Note: the PDK is modified. The flow below ran on ASAP7 with modified .lib files, in which the cells' delays, pin capacitances and power were randomly rescaled. The results are therefore not those of the original ASAP7. The other PDK files (.lef, .gds, wire RC) are unchanged.

==> config.mk <==
export PLATFORM = asap7
export DESIGN_NAME = dsp_hdlc_rx_ctrl
export DESIGN_NICKNAME = d
export VERILOG_FILES = /design/src/rtl/dsp_hdlc_rx_ctrl.sv
export SDC_FILE = /design/constraint.sdc
export NUM_CORES = 1
export LEC_CHECK = 0
export CAP_MARGIN = 20
export CORE_MARGIN = 2
export CORE_UTILIZATION = 35
export CORNER = TC
export DETAILED_ROUTE_END_ITERATION = 7
export DONT_BUFFER_PORTS = 1
export SLEW_MARGIN = 20
export SYNTH_ARGS = -nofsm -noshare
export SYNTH_HDL_FRONTEND = slang
export SYNTH_SLANG_ARGS = --single-unit
export TC_NLDM_LIB_FILES = /design/modified/asap7sc7p5t_AO_RVT_TT_nldm_211120.lib /design/modified/asap7sc7p5t_INVBUF_RVT_TT_nldm_220122.lib /design/modified/asap7sc7p5t_OA_RVT_TT_nldm_211120.lib /design/modified/asap7sc7p5t_SIMPLE_RVT_TT_nldm_211120.lib /design/modified/asap7sc7p5t_SEQ_RVT_TT_nldm_220123.lib
==> constraint.sdc <==
# times in ps, capacitances in fF
create_clock -name clk -period 1190 [get_ports clk]
set_clock_uncertainty 15 [all_clocks]
set_input_delay 238 -clock clk [delete_from_list [all_inputs] [get_ports clk]]
set_output_delay 238 -clock clk [all_outputs]
set_load 2 [all_outputs]
==> src/rtl/dsp_hdlc_rx_ctrl.sv <==
// rtl/dsp_hdlc_rx_ctrl.sv - HDLC receive buffer controller packing bytes into a 16-bit DSP RAM
//
// Packs deframed HDLC payload bytes into 16-bit words, writes them to the DSP
// dual-port RAM, latches the frame length and status, and raises a stretched
// interrupt. The buffer is then held until the DSP acknowledges.
//
// Ports:
//   clk        in   1   system clock, rising edge
//   rst_n      in   1   asynchronous active-low reset
//   rx_vld     in   1   rx_byte valid strobe
//   rx_byte    in   8   payload byte (FCS stripped)
//   rx_eof     in   1   good end-of-frame pulse
//   rx_abort   in   1   abort / FCS error pulse, frame discarded
//   dsp_ack    in   1   DSP has consumed the buffer
//   ram_wen    out  1   RAM write enable, one cycle per word
//   ram_addr   out  8   RAM word address
//   ram_wdata  out  16  RAM word, even byte in [7:0], odd byte in [15:8]
//   rx_len     out  10  byte count of last delivered frame
//   rx_status  out  2   [0] too_long, [1] frame dropped while buffer full
//   drop_cnt   out  8   frames dropped while buffer full, saturating
//   rx_int     out  1   frame-ready interrupt, INT_WIDTH cycles
//   buf_full   out  1   buffer held for the DSP
module dsp_hdlc_rx_ctrl #(
    parameter logic [9:0] MAX_BYTES = 10'd512,
    parameter logic [9:0] INT_WIDTH = 10'd500
) (
    input  logic        clk,
    input  logic        rst_n,
    input  logic        rx_vld,
    input  logic [7:0]  rx_byte,
    input  logic        rx_eof,
    input  logic        rx_abort,
    input  logic        dsp_ack,
    output logic        ram_wen,
    output logic [7:0]  ram_addr,
    output logic [15:0] ram_wdata,
    output logic [9:0]  rx_len,
    output logic [1:0]  rx_status,
    output logic [7:0]  drop_cnt,
    output logic        rx_int,
    output logic        buf_full
);

    typedef enum logic [1:0] {
        S_IDLE     = 2'd0,
        S_RECV     = 2'd1,
        S_WAIT_ACK = 2'd2
    } state_t;

    state_t      state_q, state_d;
    logic [9:0]  count_q, count_d;
    logic [7:0]  hold_q, hold_d;
    logic        too_long_q, too_long_d;
    logic [9:0]  int_cnt_q, int_cnt_d;
    logic        rx_int_q, rx_int_d;
    logic        ram_wen_q, ram_wen_d;
    logic [7:0]  ram_addr_q, ram_addr_d;
    logic [15:0] ram_wdata_q, ram_wdata_d;
    logic [9:0]  rx_len_q, rx_len_d;
    logic [1:0]  rx_status_q, rx_status_d;
    logic [7:0]  drop_cnt_q, drop_cnt_d;

    logic        accepting;
    logic        byte_take;
    logic [9:0]  frame_len;
    logic        deliver;

    // Bytes are only taken while a frame can be built; beyond MAX_BYTES they
    // are dropped and the count saturates so rx_len reports MAX_BYTES.
    assign accepting = (state_q == S_IDLE) || ((state_q == S_RECV) && !rx_abort);
    assign byte_take = rx_vld && accepting && (count_q < MAX_BYTES);
    // Length including a byte arriving in the same cycle as rx_eof.
    assign frame_len = count_q + {9'd0, byte_take};
    assign deliver   = (state_q == S_RECV) && rx_eof && !rx_abort && (frame_len != 10'd0);

    // State register
    always_ff @(posedge clk or negedge rst_n) begin
        if (!rst_n) begin
            state_q <= S_IDLE;
        end else begin
            state_q <= state_d;
        end
    end

    // Next-state logic
    always_comb begin
        state_d = state_q;
        case (state_q)
            S_IDLE: begin
                if (rx_vld) begin
                    state_d = S_RECV;
                end
            end
            S_RECV: begin
                if (rx_abort) begin
                    state_d = S_IDLE;
                end else if (deliver) begin
                    state_d = S_WAIT_ACK;
                end
            end
            S_WAIT_ACK: begin
                if (dsp_ack) begin
                    state_d = S_IDLE;
                end
            end
            default: state_d = S_IDLE;
        endcase
    end

    // Output / datapath logic
    always_comb begin
        count_d     = count_q;
        hold_d      = hold_q;
        too_long_d  = too_long_q;
        int_cnt_d   = int_cnt_q;
        rx_int_d    = rx_int_q;
        ram_wen_d   = 1'b0;
        ram_addr_d  = ram_addr_q;
        ram_wdata_d = ram_wdata_q;
        rx_len_d    = rx_len_q;
        rx_status_d = rx_status_q;
        drop_cnt_d  = drop_cnt_q;

        // Interrupt stretch: counter holds k during the k-th high cycle.
        if (rx_int_q) begin
            if (int_cnt_q >= INT_WIDTH) begin
                rx_int_d  = 1'b0;
                int_cnt_d = 10'd0;
            end else begin
                int_cnt_d = int_cnt_q + 10'd1;
            end
        end

        case (state_q)
            S_IDLE, S_RECV: begin
                if ((state_q == S_RECV) && rx_abort) begin
                    count_d    = 10'd0;
                    too_long_d = 1'b0;
                end else begin
                    if (rx_vld) begin
                        if (byte_take) begin
                            count_d = count_q + 10'd1;
                            if (!count_q[0]) begin
                                hold_d = rx_byte;
                            end else begin
                                ram_wen_d   = 1'b1;
                                ram_addr_d  = count_q[8:1];
                                ram_wdata_d = {rx_byte, hold_q};
                            end
                        end else begin
                            too_long_d = 1'b1;
                        end
                    end
                    if (deliver) begin
                        // An odd length leaves a half word in hold; flush it.
                        if (frame_len[0]) begin
                            ram_wen_d   = 1'b1;
                            ram_addr_d  = frame_len[8:1];
                            ram_wdata_d = {8'h00, hold_d};
                        end
                        rx_len_d    = frame_len;
                        rx_status_d = {1'b0, too_long_d};
                        rx_int_d    = 1'b1;
                        int_cnt_d   = 10'd1;
                        count_d     = 10'd0;
                        too_long_d  = 1'b0;
                        hold_d      = 8'h00;
                    end
                end
            end
            S_WAIT_ACK: begin
                if (dsp_ack) begin
                    rx_int_d    = 1'b0;
                    int_cnt_d   = 10'd0;
                    rx_status_d = 2'b00;
                    drop_cnt_d  = 8'd0;
                end else if (rx_eof) begin
                    rx_status_d[1] = 1'b1;
                    if (drop_cnt_q != 8'hFF) begin
                        drop_cnt_d = drop_cnt_q + 8'd1;
                    end
                end
            end
            default: begin
                count_d = 10'd0;
            end
        endcase
    end

    always_ff @(posedge clk or negedge rst_n) begin
        if (!rst_n) begin
            count_q     <= 10'd0;
            hold_q      <= 8'h00;
            too_long_q  <= 1'b0;
            int_cnt_q   <= 10'd0;
            rx_int_q    <= 1'b0;
            ram_wen_q   <= 1'b0;
            ram_addr_q  <= 8'h00;
            ram_wdata_q <= 16'h0000;
            rx_len_q    <= 10'd0;
            rx_status_q <= 2'b00;
            drop_cnt_q  <= 8'd0;
        end else begin
            count_q     <= count_d;
            hold_q      <= hold_d;
            too_long_q  <= too_long_d;
            int_cnt_q   <= int_cnt_d;
            rx_int_q    <= rx_int_d;
            ram_wen_q   <= ram_wen_d;
            ram_addr_q  <= ram_addr_d;
            ram_wdata_q <= ram_wdata_d;
            rx_len_q    <= rx_len_d;
            rx_status_q <= rx_status_d;
            drop_cnt_q  <= drop_cnt_d;
        end
    end

    always_comb begin
        buf_full = (state_q == S_WAIT_ACK);
    end

    assign ram_wen   = ram_wen_q;
    assign ram_addr  = ram_addr_q;
    assign ram_wdata = ram_wdata_q;
    assign rx_len    = rx_len_q;
    assign rx_status = rx_status_q;
    assign drop_cnt  = drop_cnt_q;
    assign rx_int    = rx_int_q;

endmodule

==> asap7_excerpts/config.mk <==
# Some lines of asap7/config.mk
# The design's config.mk overrides what is set with ?=.
export DONT_USE_CELLS          = *x1p*_ASAP7* *xp*_ASAP7*
export DONT_USE_CELLS          += SDF* ICG*
export MIN_ROUTING_LAYER       ?= M2
export MIN_CLK_ROUTING_LAYER   ?= M4
export MAX_ROUTING_LAYER       ?= M7
==> asap7_excerpts/tech.lef <==
# Some lines of asap7/lef/asap7_tech_1x_201209.lef
LAYER M1
  TYPE ROUTING ;
  DIRECTION VERTICAL ;
  PITCH 0.036 ;
  WIDTH 0.018 ;
END M1
LAYER M2
  TYPE ROUTING ;
  DIRECTION HORIZONTAL ;
  WIDTH 0.018 ;
  PITCH 0.045 0.036 ;
END M2
LAYER M3
  TYPE ROUTING ;
  DIRECTION VERTICAL ;
  PITCH 0.036 ;
  WIDTH 0.018 ;
END M3
LAYER M4
  TYPE ROUTING ;
  DIRECTION HORIZONTAL ;
  PITCH 0.048 ;
  WIDTH 0.024 ;
END M4
LAYER M5
  TYPE ROUTING ;
  DIRECTION VERTICAL ;
  PITCH 0.048 ;
  WIDTH 0.024 ;
END M5
LAYER M6
  TYPE ROUTING ;
  DIRECTION HORIZONTAL ;
  PITCH 0.064 ;
  WIDTH 0.032 ;
END M6
LAYER M7
  TYPE ROUTING ;
  DIRECTION VERTICAL ;
  PITCH 0.064 ;
  WIDTH 0.032 ;
  TYPE ROUTING ;
  DIRECTION VERTICAL ;
END M7
# Some lines of asap7/lef/asap7sc7p5t_28_R_1x_220121a.lef
SITE asap7sc7p5t
  CLASS CORE ;
  SIZE 0.054 BY 0.270 ;
END asap7sc7p5t
==> asap7_excerpts/setRC.tcl <==
# Some lines of asap7/setRC.tcl
# kohm/um and fF/um, for estimates until the routed wires are extracted.
set_layer_rc -layer M2 -resistance 4.62311E-02 -capacitance 1.84542E-01
set_layer_rc -layer M3 -resistance 3.63251E-02 -capacitance 1.53955E-01
set_layer_rc -layer M4 -resistance 2.03083E-02 -capacitance 1.89434E-01
set_layer_rc -layer M5 -resistance 1.93005E-02 -capacitance 1.71593E-01
set_layer_rc -layer M6 -resistance 1.18619E-02 -capacitance 1.76146E-01
set_layer_rc -layer M7 -resistance 1.25311E-02 -capacitance 1.47030E-01
set_wire_rc -signal -resistance 3.23151E-02 -capacitance 1.73323E-01
set_wire_rc -clock -resistance 5.13971E-02 -capacitance 1.44549E-01
==> asap7_excerpts/modified/cells.lib <==
/* modified .lib: these are not the original PDK's values */
/* Excerpt of the modified library that the flow read. Cells: for some kinds of gate, the type with
   the most total area after synthesis of run 1. Some cells of the worst setup path after layout of
   run 1 are included. Delay tables are given for some arcs of that path, cut to the rows and
   columns near its slews and loads. Of an arc's conditions, only those that set its delay on the
   path are kept. The other tables are samples, cut to their first index points. All files have the
   units and conditions of the first. Other cells, attributes and tables are omitted. */
/* /design/modified/asap7sc7p5t_AO_RVT_TT_nldm_211120.lib (modified) */
library (asap7sc7p5t_AO_RVT_TT_nldm_211120) {
  delay_model : table_lookup;
  capacitive_load_unit (1,ff);
  leakage_power_unit : "1pW";
  time_unit : "1ps";
  voltage_unit : "1V";
  nom_voltage : 0.7;
  lu_table_template (delay_template_7x7_x1) {
    variable_1 : input_net_transition;
    variable_2 : total_output_net_capacitance;
  }
  power_lut_template (power_template_7x7_x1) {
    variable_1 : input_transition_time;
    variable_2 : total_output_net_capacitance;
  }
  cell (AO32x1_ASAP7_75t_R) {
    area : 0.11664;
    leakage_power () {
      value : 78.5057;
    }
    pin (Y) {
      direction : output;
      function : "(A1 * A2 * A3) + (B1 * B2)";
      timing () {
        related_pin : "A1";
        timing_sense : positive_unate;
        timing_type : combinational;
        cell_rise (delay_template_7x7_x1) {
          index_1 ("5, 10, 20");
          index_2 ("0.72, 1.44, 2.88");
          values ( \
            "27.2653, 31.7873, 39.7103", \
            "28.8587, 33.4469, 41.3669", \
            "32.639, 37.215, 45.1345" \
          );
        }
      }
      internal_power () {
        related_pin : "B2";
        when : "(!A1 * !A2 * !A3 * B1)";
        rise_power (power_template_7x7_x1) {
          index_1 ("5, 10, 20");
          index_2 ("0.72, 1.44");
          values ( \
            "0.10787, 0.111782", \
            "0.105219, 0.109087", \
            "0.101153, 0.104041" \
          );
        }
      }
    }
    pin (A1) {
      direction : input;
      capacitance : 0.567711;
      rise_capacitance : 0.563317;
      fall_capacitance : 0.567711;
    }
    pin (A2) {
      direction : input;
      capacitance : 0.471065;
      rise_capacitance : 0.471065;
      fall_capacitance : 0.466896;
    }
    pin (A3) {
      direction : input;
      capacitance : 0.52582;
      rise_capacitance : 0.52582;
      fall_capacitance : 0.520988;
    }
    pin (B1) {
      direction : input;
      capacitance : 0.500648;
      rise_capacitance : 0.500648;
      fall_capacitance : 0.500632;
    }
    pin (B2) {
      direction : input;
      capacitance : 0.45328;
      rise_capacitance : 0.45328;
      fall_capacitance : 0.446886;
    }
  }
}
/* /design/modified/asap7sc7p5t_INVBUF_RVT_TT_nldm_220122.lib (modified) */
library (asap7sc7p5t_INVBUF_RVT_TT_nldm_211120) {
  lu_table_template (delay_template_7x7_x1) {
    variable_1 : input_net_transition;
    variable_2 : total_output_net_capacitance;
  }
  power_lut_template (power_template_7x7_x1) {
    variable_1 : input_transition_time;
    variable_2 : total_output_net_capacitance;
  }
  cell (BUFx2_ASAP7_75t_R) {
    area : 0.0729;
    leakage_power () {
      value : 106.412;
    }
    pin (Y) {
      direction : output;
      function : "A";
      timing () {
        related_pin : "A";
        timing_sense : positive_unate;
        timing_type : combinational;
        cell_rise (delay_template_7x7_x1) {
          index_1 ("5, 10, 20");
          index_2 ("1.44, 2.88");
          values ( \
            "20.0527, 23.9788", \
            "22.1577, 26.0013", \
            "25.983, 29.8525" \
          );
        }
      }
    }
    pin (A) {
      direction : input;
      capacitance : 0.683877;
      rise_capacitance : 0.683877;
      fall_capacitance : 0.683814;
    }
  }
  cell (INVx1_ASAP7_75t_R) {
    area : 0.04374;
    leakage_power () {
      value : 20.9751;
    }
    pin (Y) {
      direction : output;
      function : "!A";
      timing () {
        related_pin : "A";
        timing_sense : negative_unate;
        timing_type : combinational;
        cell_fall (delay_template_7x7_x1) {
          index_1 ("160, 320");
          index_2 ("5.76, 11.52, 23.04");
          values ( \
            "63.7283, 92.1292, 134.491", \
            "85.3283, 124.678, 182.428" \
          );
        }
      }
      internal_power () {
        related_pin : "A";
        rise_power (power_template_7x7_x1) {
          index_1 ("5, 10");
          index_2 ("0.72, 1.44, 2.88");
          values ( \
            "0.109418, 0.112281, 0.114215", \
            "0.104613, 0.107314, 0.108141" \
          );
        }
      }
    }
    pin (A) {
      direction : input;
      capacitance : 0.526939;
      rise_capacitance : 0.526939;
      fall_capacitance : 0.5267;
    }
  }
}
/* /design/modified/asap7sc7p5t_OA_RVT_TT_nldm_211120.lib (modified) */
library (asap7sc7p5t_OA_RVT_TT_nldm_211120) {
  lu_table_template (delay_template_7x7_x1) {
    variable_1 : input_net_transition;
    variable_2 : total_output_net_capacitance;
  }
  cell (OA211x2_ASAP7_75t_R) {
    area : 0.11664;
    pin (Y) {
      direction : output;
      function : "(A1 * B * C) + (A2 * B * C)";
      timing () {
        related_pin : "B";
        timing_sense : positive_unate;
        timing_type : combinational;
        when : "(A1 * !A2 * C)";
        cell_fall (delay_template_7x7_x1) {
          index_1 ("5, 10");
          index_2 ("11.52, 23.04");
          values ( \
            "73.2329, 98.7914", \
            "75.4662, 101.025" \
          );
        }
      }
    }
    pin (A1) {
      direction : input;
      capacitance : 0.405116;
      rise_capacitance : 0.400992;
      fall_capacitance : 0.405116;
    }
    pin (A2) {
      direction : input;
      capacitance : 0.429034;
      rise_capacitance : 0.42882;
      fall_capacitance : 0.429034;
    }
    pin (B) {
      direction : input;
      capacitance : 0.326864;
      rise_capacitance : 0.326864;
      fall_capacitance : 0.321666;
    }
    pin (C) {
      direction : input;
      capacitance : 0.335697;
      rise_capacitance : 0.335697;
      fall_capacitance : 0.32856;
    }
  }
  cell (OA21x2_ASAP7_75t_R) {
    area : 0.10206;
    leakage_power () {
      value : 104.915;
    }
    pin (Y) {
      direction : output;
      function : "(A1 * B) + (A2 * B)";
      timing () {
        related_pin : "B";
        timing_sense : positive_unate;
        timing_type : combinational;
        when : "(A1 * !A2)";
        cell_rise (delay_template_7x7_x1) {
          index_1 ("20, 40, 80");
          index_2 ("1.44, 2.88");
          values ( \
            "32.8021, 37.5733", \
            "38.0838, 42.9129", \
            "46.0105, 50.9711" \
          );
        }
      }
    }
    pin (A1) {
      direction : input;
      capacitance : 0.460388;
      rise_capacitance : 0.45413;
      fall_capacitance : 0.460388;
    }
    pin (A2) {
      direction : input;
      capacitance : 0.48546;
      rise_capacitance : 0.484657;
      fall_capacitance : 0.48546;
    }
    pin (B) {
      direction : input;
      capacitance : 0.475303;
      rise_capacitance : 0.475303;
      fall_capacitance : 0.469042;
    }
  }
}
/* /design/modified/asap7sc7p5t_SIMPLE_RVT_TT_nldm_211120.lib (modified) */
library (asap7sc7p5t_SIMPLE_RVT_TT_nldm_211120) {
  lu_table_template (delay_template_7x7_x1) {
    variable_1 : input_net_transition;
    variable_2 : total_output_net_capacitance;
  }
  cell (AND2x2_ASAP7_75t_R) {
    area : 0.08748;
    pin (Y) {
      direction : output;
      function : "(A * B)";
      timing () {
        related_pin : "B";
        timing_sense : positive_unate;
        timing_type : combinational;
        cell_fall (delay_template_7x7_x1) {
          index_1 ("5, 10, 20, 40, 80, 160");
          index_2 ("1.44, 2.88, 5.76, 11.52");
          values ( \
            "16.1565, 18.7868, 23.29, 31.5334", \
            "17.5932, 20.2381, 24.7388, 32.992", \
            "20.7166, 23.3443, 27.8575, 36.071", \
            "26.2077, 28.9266, 33.4258, 41.7047", \
            "33.9419, 36.8384, 41.5974, 49.9941", \
            "44.7989, 48.0373, 53.1461, 61.7583" \
          );
        }
      }
    }
    pin (A) {
      direction : input;
      capacitance : 0.463993;
      rise_capacitance : 0.463993;
      fall_capacitance : 0.451299;
    }
    pin (B) {
      direction : input;
      capacitance : 0.505269;
      rise_capacitance : 0.504984;
      fall_capacitance : 0.505269;
    }
  }
  cell (AND3x1_ASAP7_75t_R) {
    area : 0.08748;
    leakage_power () {
      value : 67.5092;
    }
    pin (Y) {
      direction : output;
      function : "(A * B * C)";
    }
    pin (A) {
      direction : input;
      capacitance : 0.566165;
      rise_capacitance : 0.565538;
      fall_capacitance : 0.566165;
    }
    pin (B) {
      direction : input;
      capacitance : 0.530894;
      rise_capacitance : 0.530894;
      fall_capacitance : 0.519457;
    }
    pin (C) {
      direction : input;
      capacitance : 0.530198;
      rise_capacitance : 0.530198;
      fall_capacitance : 0.517706;
    }
  }
  cell (NAND2x1_ASAP7_75t_R) {
    area : 0.08748;
    leakage_power () {
      value : 56.566;
    }
    pin (Y) {
      direction : output;
      function : "(!A) + (!B)";
      timing () {
        related_pin : "B";
        timing_sense : negative_unate;
        timing_type : combinational;
        cell_rise (delay_template_7x7_x1) {
          index_1 ("80, 160");
          index_2 ("0.72, 1.44, 2.88");
          values ( \
            "33.8138, 42.9751, 56.9604", \
            "46.8947, 59.208, 78.4314" \
          );
        }
      }
    }
    pin (A) {
      direction : input;
      capacitance : 1.14861;
      rise_capacitance : 1.14861;
      fall_capacitance : 1.10661;
    }
    pin (B) {
      direction : input;
      capacitance : 1.14878;
      rise_capacitance : 1.14706;
      fall_capacitance : 1.14878;
    }
  }
  cell (NOR2x1_ASAP7_75t_R) {
    area : 0.08748;
    leakage_power () {
      value : 59.0852;
    }
    pin (Y) {
      direction : output;
      function : "(!A * !B)";
      timing () {
        related_pin : "A";
        timing_sense : negative_unate;
        timing_type : combinational;
        cell_rise (delay_template_7x7_x1) {
          index_1 ("5, 10, 20");
          index_2 ("11.52, 23.04");
          values ( \
            "69.7283, 130.161", \
            "71.9156, 132.357", \
            "75.7921, 136.256" \
          );
        }
      }
    }
    pin (A) {
      direction : input;
      capacitance : 1.14155;
      rise_capacitance : 1.09867;
      fall_capacitance : 1.14155;
    }
    pin (B) {
      direction : input;
      capacitance : 1.15959;
      rise_capacitance : 1.15959;
      fall_capacitance : 1.15677;
    }
  }
  cell (OR3x1_ASAP7_75t_R) {
    area : 0.08748;
    leakage_power () {
      value : 49.3933;
    }
    pin (Y) {
      direction : output;
      function : "(A) + (B) + (C)";
      timing () {
        related_pin : "A";
        timing_sense : positive_unate;
        timing_type : combinational;
        cell_rise (delay_template_7x7_x1) {
          index_1 ("5, 10, 20");
          index_2 ("0.72, 1.44, 2.88");
          values ( \
            "13.0386, 16.0377, 21.7371", \
            "14.6808, 17.6742, 23.3826", \
            "17.4983, 20.499, 26.2136" \
          );
        }
      }
    }
    pin (A) {
      direction : input;
      capacitance : 0.508698;
      rise_capacitance : 0.508698;
      fall_capacitance : 0.506894;
    }
    pin (B) {
      direction : input;
      capacitance : 0.475633;
      rise_capacitance : 0.465899;
      fall_capacitance : 0.475633;
    }
    pin (C) {
      direction : input;
      capacitance : 0.475879;
      rise_capacitance : 0.465237;
      fall_capacitance : 0.475879;
    }
  }
  cell (TIEHIx1_ASAP7_75t_R) {
    area : 0.04374;
    leakage_power () {
      value : 0.482258;
    }
    pin (H) {
      direction : output;
      function : "1";
    }
  }
  cell (XNOR2x2_ASAP7_75t_R) {
    area : 0.16038;
    leakage_power () {
      value : 118.269;
    }
    pin (Y) {
      direction : output;
      function : "(A * B) + (!A * !B)";
      timing () {
        related_pin : "A";
        timing_sense : positive_unate;
        timing_type : combinational;
        when : "B";
        cell_rise (delay_template_7x7_x1) {
          index_1 ("5, 10, 20");
          index_2 ("1.44, 2.88, 5.76");
          values ( \
            "32.3989, 37.8667, 47.2567", \
            "34.1072, 39.5743, 48.9661", \
            "37.4333, 42.8823, 52.2392" \
          );
        }
      }
    }
    pin (A) {
      direction : input;
      capacitance : 1.04074;
      rise_capacitance : 1.03618;
      fall_capacitance : 1.04074;
    }
    pin (B) {
      direction : input;
      capacitance : 1.00617;
      rise_capacitance : 1.00617;
      fall_capacitance : 0.894274;
    }
  }
}
/* /design/modified/asap7sc7p5t_SEQ_RVT_TT_nldm_220123.lib (modified) */
library (asap7sc7p5t_SEQ_RVT_TT_nldm_220123) {
  lu_table_template (delay_template_7x7) {
    variable_1 : input_net_transition;
    variable_2 : total_output_net_capacitance;
  }
  power_lut_template (passive_power_template_7x1) {
    variable_1 : input_transition_time;
  }
  cell (DFFASRHQNx1_ASAP7_75t_R) {
    area : 0.37908;
    leakage_power () {
      value : 222.187;
    }
    pin (QN) {
      direction : output;
      function : "IQN";
      timing () {
        related_pin : "CLK";
        timing_sense : non_unate;
        timing_type : rising_edge;
        cell_rise (delay_template_7x7) {
          index_1 ("5, 10");
          index_2 ("0.72, 1.44, 2.88");
          values ( \
            "40.0031, 44.0486, 50.7012", \
            "41.3483, 45.3926, 52.0497" \
          );
        }
      }
    }
    pin (CLK) {
      direction : input;
      capacitance : 0.495302;
      rise_capacitance : 0.495302;
      fall_capacitance : 0.493373;
      internal_power () {
        when : "(!D * !RESETN * !SETN * !QN)";
        rise_power (passive_power_template_7x1) {
          index_1 ("5, 10");
          values ( \
            "0.224292, 0.221851" \
          );
        }
      }
    }
    pin (D) {
      direction : input;
      capacitance : 0.600997;
      rise_capacitance : 0.600997;
      fall_capacitance : 0.597868;
    }
    pin (RESETN) {
      direction : input;
      capacitance : 0.791575;
      rise_capacitance : 0.791575;
      fall_capacitance : 0.788937;
    }
    pin (SETN) {
      direction : input;
      capacitance : 1.15501;
      rise_capacitance : 1.15265;
      fall_capacitance : 1.15501;
    }
    ff (IQN,IQNN) {
      clear : "!SETN";
      clocked_on : "CLK";
      next_state : "!D";
      preset : "!RESETN";
    }
  }
}
# results with the modified .lib
; ---- The excerpt's cells in the synthesized netlist of run 1
[synth_cells_by_type]
columns = lib_cell, n, area_um2
row1 = DFFASRHQNx1, 77, 29.189
row2 = INVx1, 75, 3.280
row3 = AO32x1, 22, 2.566
row4 = OA21x2, 19, 1.939
row5 = AND3x1, 19, 1.662
row6 = NOR2x1, 19, 1.662
row7 = OR3x1, 16, 1.400
row8 = AND2x2, 15, 1.312
row9 = NAND2x1, 15, 1.312
row10 = BUFx2, 14, 1.021
row11 = XNOR2x2, 6, 0.962
row12 = OA211x2, 8, 0.933
row13 = TIEHIx1, 1, 0.044
row14 = other types (22), 85, 9.958
row15 = total, 391, 57.241

; ---- Worst setup path after layout of run 1, arc by arc
; With extracted wires. A load is pins plus wire; the timer also models wire resistance, so a delay can differ from the table's value at that load.
[layout_path_start]
kind = input -> register
port_arrival_ps = 238.0
[layout_arcs]
columns = lib_cell, arc, edges, wire_delay_in_ps, input_slew_ps, fanout, load_cap_fF, cell_delay_ps, out_arrival_ps
row1 = AND2x2, B -> Y, fall -> fall, 0.5, 1.5, 2, 1.42, 15.1, 253.5
row2 = OA211x2, B -> Y, fall -> fall, 0.1, 9.0, 21, 14.48, 79.3, 332.9
row3 = AND2x2, B -> Y, fall -> fall, 4.1, 82.4, 4, 4.18, 39.2, 376.2
row4 = NOR2x1, A -> Y, fall -> rise, 0.2, 18.5, 25, 19.34, 114.8, 491.2
row5 = INVx1, A -> Y, rise -> fall, 0.8, 240.7, 8, 6.88, 81.0, 573.0
row6 = NAND2x1, B -> Y, fall -> rise, 0.4, 99.6, 1, 0.68, 36.4, 609.8
row7 = OA21x2, B -> Y, rise -> rise, 0.1, 38.7, 1, 0.76, 35.4, 645.3
[layout_path_end]
arrival_ps = 645.4
required_time_ps = 1235.8
setup_slack_ps = 590.3

# results with the modified .lib
==> results of run 1 <==
==> worst paths after layout <==
path | depth (start not counted) | end | startpoint
max | 7 | ram_addr[0] | rx_vld
min | 1 | rx_len[2] | rx_len[2]
max reg2reg | 7 | ram_addr[0] | count_q[9]
min reg2reg | 1 | rx_len[2] | rx_len[2]
max in group asynchronous | 0 | count_q[1] | rst_n
min in group asynchronous | 0 | int_cnt_q[4] | rst_n
==> synthesized netlist by cell type, types with 2 or more instances <==
master        n  area share [%]
OR4x1         9             1.6
NAND2x1      15             2.3
AND3x1       19             2.9
OR2x2         8             1.2
OA211x2       8             1.6
XNOR2x2       6             1.7
AO22x1        3            0.69
AND5x1        2            0.41
BUFx3         2            0.31
AND2x2       15             2.3
NOR2x1       19             2.9
AO222x2       8             2.4
OA21x2       19             3.4
BUFx2        14             1.8
DFFASRHQNx1  77              51
OAI21x1       8             1.6
INVx1        75             5.7
AO21x1       21             3.2
AO32x1       22             4.5
OR5x1         3            0.61
OR3x1        16             2.4
AND4x1        5            0.89
BUFx6f        2            0.51
AOI21x1       4            0.82
==> critical path, delay by kind of cell <==
kind            cells  cell delay [ps]
compound gates      2              115
buf+inv             1               81
simple gates        4              205
==> layout make-up <==
class	count	area [um2]
tie	77	3.37
tap	92	2.68
inverter	75	3.28
fill	775	94.5
sequential	77	29.2
clock inverter	6	0.452
clock buffer	9	0.919
multi-input combinational	220	23.2
==> state kept, by name, summed over array words and instances (netlist names), 8 cells and up <==
signal and count:
ram_wdata 16, hold_q 8, ram_addr 8, rx_len 10
int_cnt_q 10, drop_cnt 8, count_q 10
==> power by group <==
group          switching, W  internal, W
Sequential        0.0000187    0.0000816
Combinational     0.0000599    0.0000379
Clock             0.0000278    0.0000107
==> layer usage <==
| layer | up-vias | part of all wire (%) | wire length, um | GRT usage (%) |
|---|---|---|---|---|
| M1 | 1403 | - | - | - |
| M2 | 2172 | 36 | 433 | 11.2 |
| M3 | 274 | 45 | 539 | 9.36 |
| M4 | 80 | 12 | 141 | 2.23 |
| M5 | 0 | 7.6 | 92 | 2.83 |
| M6 | 0 | 0 | 0 | 0 |
| M7 | - | 0 | 0 | 0 |
==> stage by stage <==
step | setup slack, ps | power [W]
3_3_place_gp | 522 | 0.000200
4_1_cts | 596 | 0.000239
5_1_grt | 575 | 0.000248
6_report | 590 | 0.000237
3_5_place_dp | 514 | 0.000201
2_1_floorplan | 638 | 0.000189
==> cells by family after synthesis <==
family	count (synthesis)	share of synthesized area (%)
AND/OR/NAND/NOR	114	18.4
AO/OA/AOI/OAI	98	19.9
buffers and inverters	93	8.33
flip-flops	77	51.0
XOR/XNOR	8	2.27
other	1	0.0764
==> qor.txt, run 1 <==
status: finished clean
routability cong.: 0.589
most used cell, CP: AND2x2
Syn Std Cell Area: 57.2 um2
post-CTS setup buffers: 0
Root Driver: BUFx4
Hold Violations, Final: 0
Residual DRC: 0
Setup Crit Path Kind: input pin to register
Layout area overhead: 10.3%
Initial DRC Count: 132
yosys warns: 1
I/O pin count: 61
per-cell routed wire length: 2.17 um
Slew Limit Fails: 0
FFs w/ async S/R, synth: 100%
Clock transition at path regs: 28 ps
final core utilization: 40.1%
RSZ-0062 raised after global routing: no
Core Region: 158 um2
Vias/cell: 7.07
r2r setup slk: 679 ps
share of cells above drive strength 1: 18.3%
max incr delay on CP: 115 ps
Initial Util: 36.3%
Critical Path Slowest Stage Cell: NOR2x1
crit path time final: 600 ps
Seq/Total Area, Yosys: 51.0%
pin count of the biggest net entering global routing: 78
die height: 16.8 um
vias in the first global route: 3,397
Worst Path Required: 1236 ps
Startpoint Class: input pin
Post-synth top flop: DFFASRHQNx1
placed cell area: 61.8 um2
maximum fanout along the worst path: 25
nets@finish: 474
final setup violating endpoints: 0
GRT overflow: 0
Gate Count Post-Synth: 391
Die ar.: 282 um2
vias: 3,929
Leakage: 25.1 nW
Distinct cells, synth: 35
ant diodes: 0
commonest cells after routing, fill and taps aside: DFFASRHQNx1 (77), TIEHIx1 (77), INVx1 (76), AO32x1 (22), AO21x1 (21)
cts bufs inserted: 9
Final period util: 50.4%
GRT Total Usage: 5.19%
DPL Wire Length: 884 um
setup TNS: 0 ps
clk sinks: 77
power density of the placed cells: 3750 nW/um2
cts hold-fix bufs: 0
endpoint type of the worst setup path: register
Rows: 46
# resized after CTS: 0
insertion delay to the later sink of the worst-skew pair: 78 ps
max cap viols: 0
Slew @ Worst Pin: 241 ps
syn_area_per_cell: 0.146 um2
CP arrival: 645 ps
htree depth: 3
post-route insts no fill: 556
first-pass GRT wire length: 1.87 mm
Port Buffers: 0
WL final: 1.21 mm
Die Wd: 16.8 um
Synth Register Bits: 77
CTS tree: done
Placed Cells: 541
Bufs on Longest Clock Path: 2
Hold Crit Class: register to register
VDD IR-drop max: 0.000742 V
Hold WS: 31.9 ps
Pre-Repair DR Iteration Count: 4
critical-path cell list: AND2x2, OA211x2, AND2x2, NOR2x1, INVx1, NAND2x1, OA21x2
post-route ant nets: 0
Slew headroom: 24.7%
Final Instance Area: 63.1 um2
Fmax: 1670 MHz
Note: power is estimated with default switching activity, not from simulation.
==> run 2, diff against run 1 <==
==> constraint.sdc (replaced) <==
# times in ps, capacitances in fF
create_clock -name clk -period 530 [get_ports clk]
set_clock_uncertainty 15 [all_clocks]
set_input_delay 106 -clock clk [delete_from_list [all_inputs] [get_ports clk]]
set_output_delay 106 -clock clk [all_outputs]
set_load 2 [all_outputs]
# results with the modified .lib
==> run 2 against run 1 <==
Non-clock buffer count rose by 3. Critical endpoint is now rx_len[1]. Largest cell class unchanged. Routed wire length grew 0.17%. Critical path depth is 1 lower. Via count down 1.1%. Die area did not move. Global-route usage hardly changed. Cell area is 0.79% higher. Total power rose by 130%. Largest power group unchanged. Cell count grew 0.72%.
==> qor.txt, run 2 (same netlist as run 1, synthesis figures left out) <==
r2r setup slk: 87 ps
Setup Crit Path Kind: register to register
endpoint type of the worst setup path: register
Startpoint Class: register
pin count of the biggest net entering global routing: 78
Bufs on Longest Clock Path: 2
share of cells above drive strength 1: 19.2%
CTS tree: done
Residual DRC: 0
Root Driver: BUFx4
VDD IR-drop max: 0.00173 V
Hold Crit Class: input pin to register
Final period util: 83.5%
htree depth: 3
Initial DRC Count: 122
insertion delay to the later sink of the worst-skew pair: 80 ps
GRT Total Usage: 5.19%
Pre-Repair DR Iteration Count: 3
Fmax: 2260 MHz
crit path time final: 443 ps
Vias/cell: 6.94
Die Wd: 16.8 um
Slew Limit Fails: 0
Worst Path Buf+Inv: 0
critical-path cell list: OR4x1, OR4x1, OA211x2, AO31x2, NOR2x2, OA21x2
Initial Util: 36.3%
max incr delay on CP: 79 ps
Slew headroom: 47.4%
CP arrival: 492 ps
Final Instance Area: 63.6 um2
delay-heaviest family, CP: simple AND/OR/NAND/NOR gates
cts bufs inserted: 9
post-route ant nets: 0
routed wl M3: 546 um
routability cong.: 0.579
M4 WL: 105 um
post-CTS setup buffers: 0
Rows: 46
most used cell, CP: OR4x1
per-cell routed wire length: 2.16 um
nets@finish: 477
Slew @ Worst Pin: 168 ps
clk sinks: 77
first-pass GRT wire length: 1.88 mm
die height: 16.8 um
max cap viols: 0
WL final: 1.21 mm
power density of the placed cells: 8500 nW/um2
Hold Path Stages: 1
I/O pin count: 61
Die ar.: 282 um2
Worst Path Required: 579 ps
placed cell area: 61.9 um2
DPL Wire Length: 890 um
commonest cells after routing, fill and taps aside: DFFASRHQNx1 (77), TIEHIx1 (77), INVx1 (75), AO32x1 (22), AO21x1 (21)
vias: 3,884
Worst Hold End: hold_q[5]
final setup violating endpoints: 0
Port Buffers: 0
GRT overflow: 0
Hold Violations, Final: 0
Reg2Reg Depth: 6
setup TNS: 0 ps
vias in the first global route: 3,437
RSZ-0062 raised after global routing: no
Critical Path Slowest Stage Cell: DFFASRHQNx1
maximum fanout along the worst path: 18
Layout area overhead: 11.2%
Clock transition at path regs: 30 ps
Tot Pwr: 0.000541 W
M2 wire length: 468 um
Hold Path Origin: rx_byte[5]
Core Region: 158 um2
Leakage: 25.6 nW
ant diodes: 0
cts hold-fix bufs: 1
final setup margin: 87.2 ps
Largest register FFs: 16
terminus of the critical flop-to-flop path: rx_len[1]
status: finished clean
post-place setup slack: 79.3 ps
reg2reg start: count_q[3]
## run 2: cell count changes in the layout (fill, tap and decap cells not counted)
| cell | previous run | this run |
|---|---|---|
| INVx2 | 0 | 2 |
| INVx4 | 0 | 2 |
| BUFx8 | 0 | 1 |
| BUFx3 | 0 | 2 |
| INVx1 | 76 | 75 |
| INVx6 | 1 | 0 |
| INVx5 | 0 | 3 |
| INVx3 | 4 | 0 |
## run 2: cell type report
class                   count  area [um2]
flip-flops and latches     77        29.2
repair buffers              3       0.350
tie cells                  77        3.37
inverters                  75        3.28
well taps                  92        2.68
clock buffers               9       0.919
clock inverters             7       0.598
multi-input cells         220        23.2
fillers                   788        94.0
## run 2: worst max path at each step
stage                    start   endpoint  slack (ps)  depth (start not counted)
detailed placement      rx_vld  rx_len[9]          79                          7
global route        count_q[3]  rx_len[9]          73                          6
floorplan               rx_vld  rx_len[4]         110                          9
CTS                 count_q[3]  rx_len[1]          88                          6
global placement        rx_vld  rx_len[1]          86                          7
finish              count_q[3]  rx_len[1]          87                          6
## run 2: power breakdown
group / leakage, nW / switching (W) / internal (W) / total, W
clock: 1.12 / 0.0000664 / 0.0000254 / 0.0000918
sequential: 9.34 / 0.0000423 / 0.000183 / 0.000225
combinational: 15.1 / 0.000137 / 0.0000859 / 0.000223
total: 25.6 / 0.000246 / 0.000294 / 0.000541
## run 2: layer usage
| layer | vias to the layer above | global-route usage, % |
|---|---|---|
| M5 | 2 | 2.67 |
| M7 | - | 0 |
| M3 | 233 | 9.28 |
| M4 | 69 | 1.64 |
| M2 | 2170 | 12.0 |
| M6 | 0 | 0 |
| M1 | 1410 | - |
## run 2: through the flow
| step | hold slack, ps | std cells | utilization [%] |
|---|---|---|---|
| 3_5_place_dp | 33.6 | 543 | 39.3 |
| 2_1_floorplan | 31.0 | 467 | - |
| 5_1_grt | 16.0 | 560 | 40.4 |
| 3_3_place_gp | 33.4 | 543 | 39.3 |
| 6_report | 21.8 | 560 | 40.4 |
| 4_1_cts | 18.4 | 560 | 40.4 |
==> run 3, diff against run 2 <==
==> constraint.sdc (replaced) <==
# times in ps, capacitances in fF
create_clock -name clk -period 390 [get_ports clk]
set_clock_uncertainty 15 [all_clocks]
set_input_delay 78 -clock clk [delete_from_list [all_inputs] [get_ports clk]]
set_output_delay 78 -clock clk [all_outputs]
set_load 2 [all_outputs]
# results with the modified .lib
==> run 3 against run 2 <==
First-iteration DRC count is 20% lower. Non-clock buffer count rose by 32. Core utilization grew 1.8 points. Via count up 5.2%. Routed wire length up 6.0%. Sequential share of layout area is 2.0 points lower. Register-to-register slack worse by 80 ps. Cell area rose by 4.5%. Combinational power up 52%. Sequential power increased by 32%. Critical endpoint is now rx_len[5]. Largest cell class unchanged. Largest power group is now combinational logic.
==> qor.txt, run 3 (same netlist as run 1, synthesis figures left out) <==
post-place setup slack: -9.34 ps
Vias/cell: 6.89
Sw Pwr: 0.000341 W
CTS tree: done
routability cong.: 0.546
final setup margin: 6.95 ps
insertion delay to the later sink of the worst-skew pair: 81 ps
Residual DRC: 0
crit path time final: 383 ps
pin count of the biggest net entering global routing: 78
Hold Path Stages: 3
share of cells above drive strength 1: 25.0%
Core Region: 158 um2
Worst Path Required: 440 ps
maximum fanout along the worst path: 13
status: finished clean
ant diodes: 0
Port Buffers: 0
Startpoint Class: register
Clk pwr share: 15.7%
Slew @ Worst Pin: 245 ps
Root Driver: BUFx4
GRT Total Usage: 5.53%
final core utilization: 42.2%
per-cell routed wire length: 2.16 um
Clock transition at path regs: 30 ps
logic gate share of total power: 44.9%
routed wl M3: 603 um
vias in the first global route: 3,613
Die Wd: 16.8 um
WL final: 1.28 mm
vias: 4,085
M2 wire length: 490 um
r2r setup slk: 7 ps
Setup Crit Path Kind: register to register
Initial Util: 36.3%
power density of the placed cells: 11,300 nW/um2
sw frac: 45.3%
first-pass GRT wire length: 1.98 mm
Initial DRC Count: 98
Slew headroom: 23.5%
Hold Crit Class: input pin to register
Reg2Reg Depth: 7
cts bufs inserted: 9
endpoint type of the worst setup path: register
GRT overflow: 0
Hold Violations, Final: 0
Internal: 0.000413 W
fill count: 814
CP arrival: 433 ps
Hold Path Origin: rx_vld
htree depth: 3
post-route insts no fill: 593
Die ar.: 282 um2
max cap viols: 0
Worst Hold End: too_long_q
Sequential Power Share: 39.3%
I/O pin count: 61
VDD IR-drop max: 0.00219 V
Bufs on Longest Clock Path: 2
die height: 16.8 um
Fmax: 2610 MHz
commonest cells after routing, fill and taps aside: DFFASRHQNx1 (77), TIEHIx1 (77), INVx1 (74), AO32x1 (22), BUFx3 (22)
final setup violating endpoints: 0
Rows: 46
clk sinks: 77
Tot Pwr: 0.000754 W
Layout area overhead: 16.2%
Placed Cells: 562
Largest register FFs: 16
terminus of the critical flop-to-flop path: rx_len[5]
RSZ-0062 raised after global routing: yes
setup TNS: 0 ps
nets@finish: 510
Pre-Repair DR Iteration Count: 3
Slew Limit Fails: 0
M4 WL: 132 um
DPL Wire Length: 940 um
post-route ant nets: 0
Leakage: 28.9 nW
Final period util: 98.2%
reg2reg start: count_q[9]
-- run 3: how the worst max path moves through the flow --
stage / cells past startpoint / endpoint / slack, ps / from
floorplan: 8 / rx_len[4] / -2 / count_q[4]
global placement: 7 / rx_len[3] / -4 / rx_vld
detailed placement: 7 / hold_q[5] / -9 / rx_vld
CTS: 7 / hold_q[5] / 4 / state_q[0]
global route: 7 / rx_len[5] / -3 / count_q[9]
finish: 7 / rx_len[5] / 7 / count_q[9]
-- run 3: worst max-delay path: stages (launching register included) --
cell and delay [ps]:
DFFASRHQNx1 58, NAND2x1 20, AO211x2 39, OR4x1 41
OA211x2 60, AO31x2 39, NOR2x2 44, OA21x2 48
-- run 3: repair_timing --
action                     4_1_cts  5_1_grt
pin swaps                        0        5
hold buffers                    10        2
hold endpoints to repair       102        6
setup buffers                    0        2
gates cloned                     1        0
setup endpoints to repair       15       24
-- run 3: through the flow --
step	hold WS (ps)	cell area [um2]
global route	6.19	66.5
CTS	0.474	66.1
global placement	33.4	63.7
finish	8.55	66.5
floorplan	31.0	60.6
detailed placement	34.2	63.7
-- run 3: layer usage --
layer  track usage [%]  part of all wire [%]
M7                   0                     0
M6                   0                     0
M5                2.29                   4.1
M4                2.21                    10
M3                10.5                    47
M2                12.2                    38
-- run 3: final cells by class --
| type | count | area [um2] | share of cell area [%] |
|---|---|---|---|
| Clock buffer | 9 | 0.919 | 1.38 |
| Clock inverter | 7 | 0.481 | 0.724 |
| Inverter | 75 | 3.32 | 5.00 |
| Multi-Input combinational cell | 221 | 23.5 | 35.3 |
| Sequential cell | 77 | 29.2 | 43.9 |
| Tap cell | 92 | 2.68 | 4.03 |
| Tie cell | 77 | 3.37 | 5.06 |
| Timing Repair Buffer | 35 | 3.05 | 4.58 |
-- run 3: power by group through the flow --
stage	Clock (W)	Sequential [W]	Combinational [W]
after floorplan	0	0.000292	0.000284
after global placement	0	0.000301	0.000325
after detailed placement	0	0.000302	0.000330
after CTS	0.000121	0.000296	0.000339
after global routing	0.000128	0.000301	0.000361
final	0.000119	0.000296	0.000339
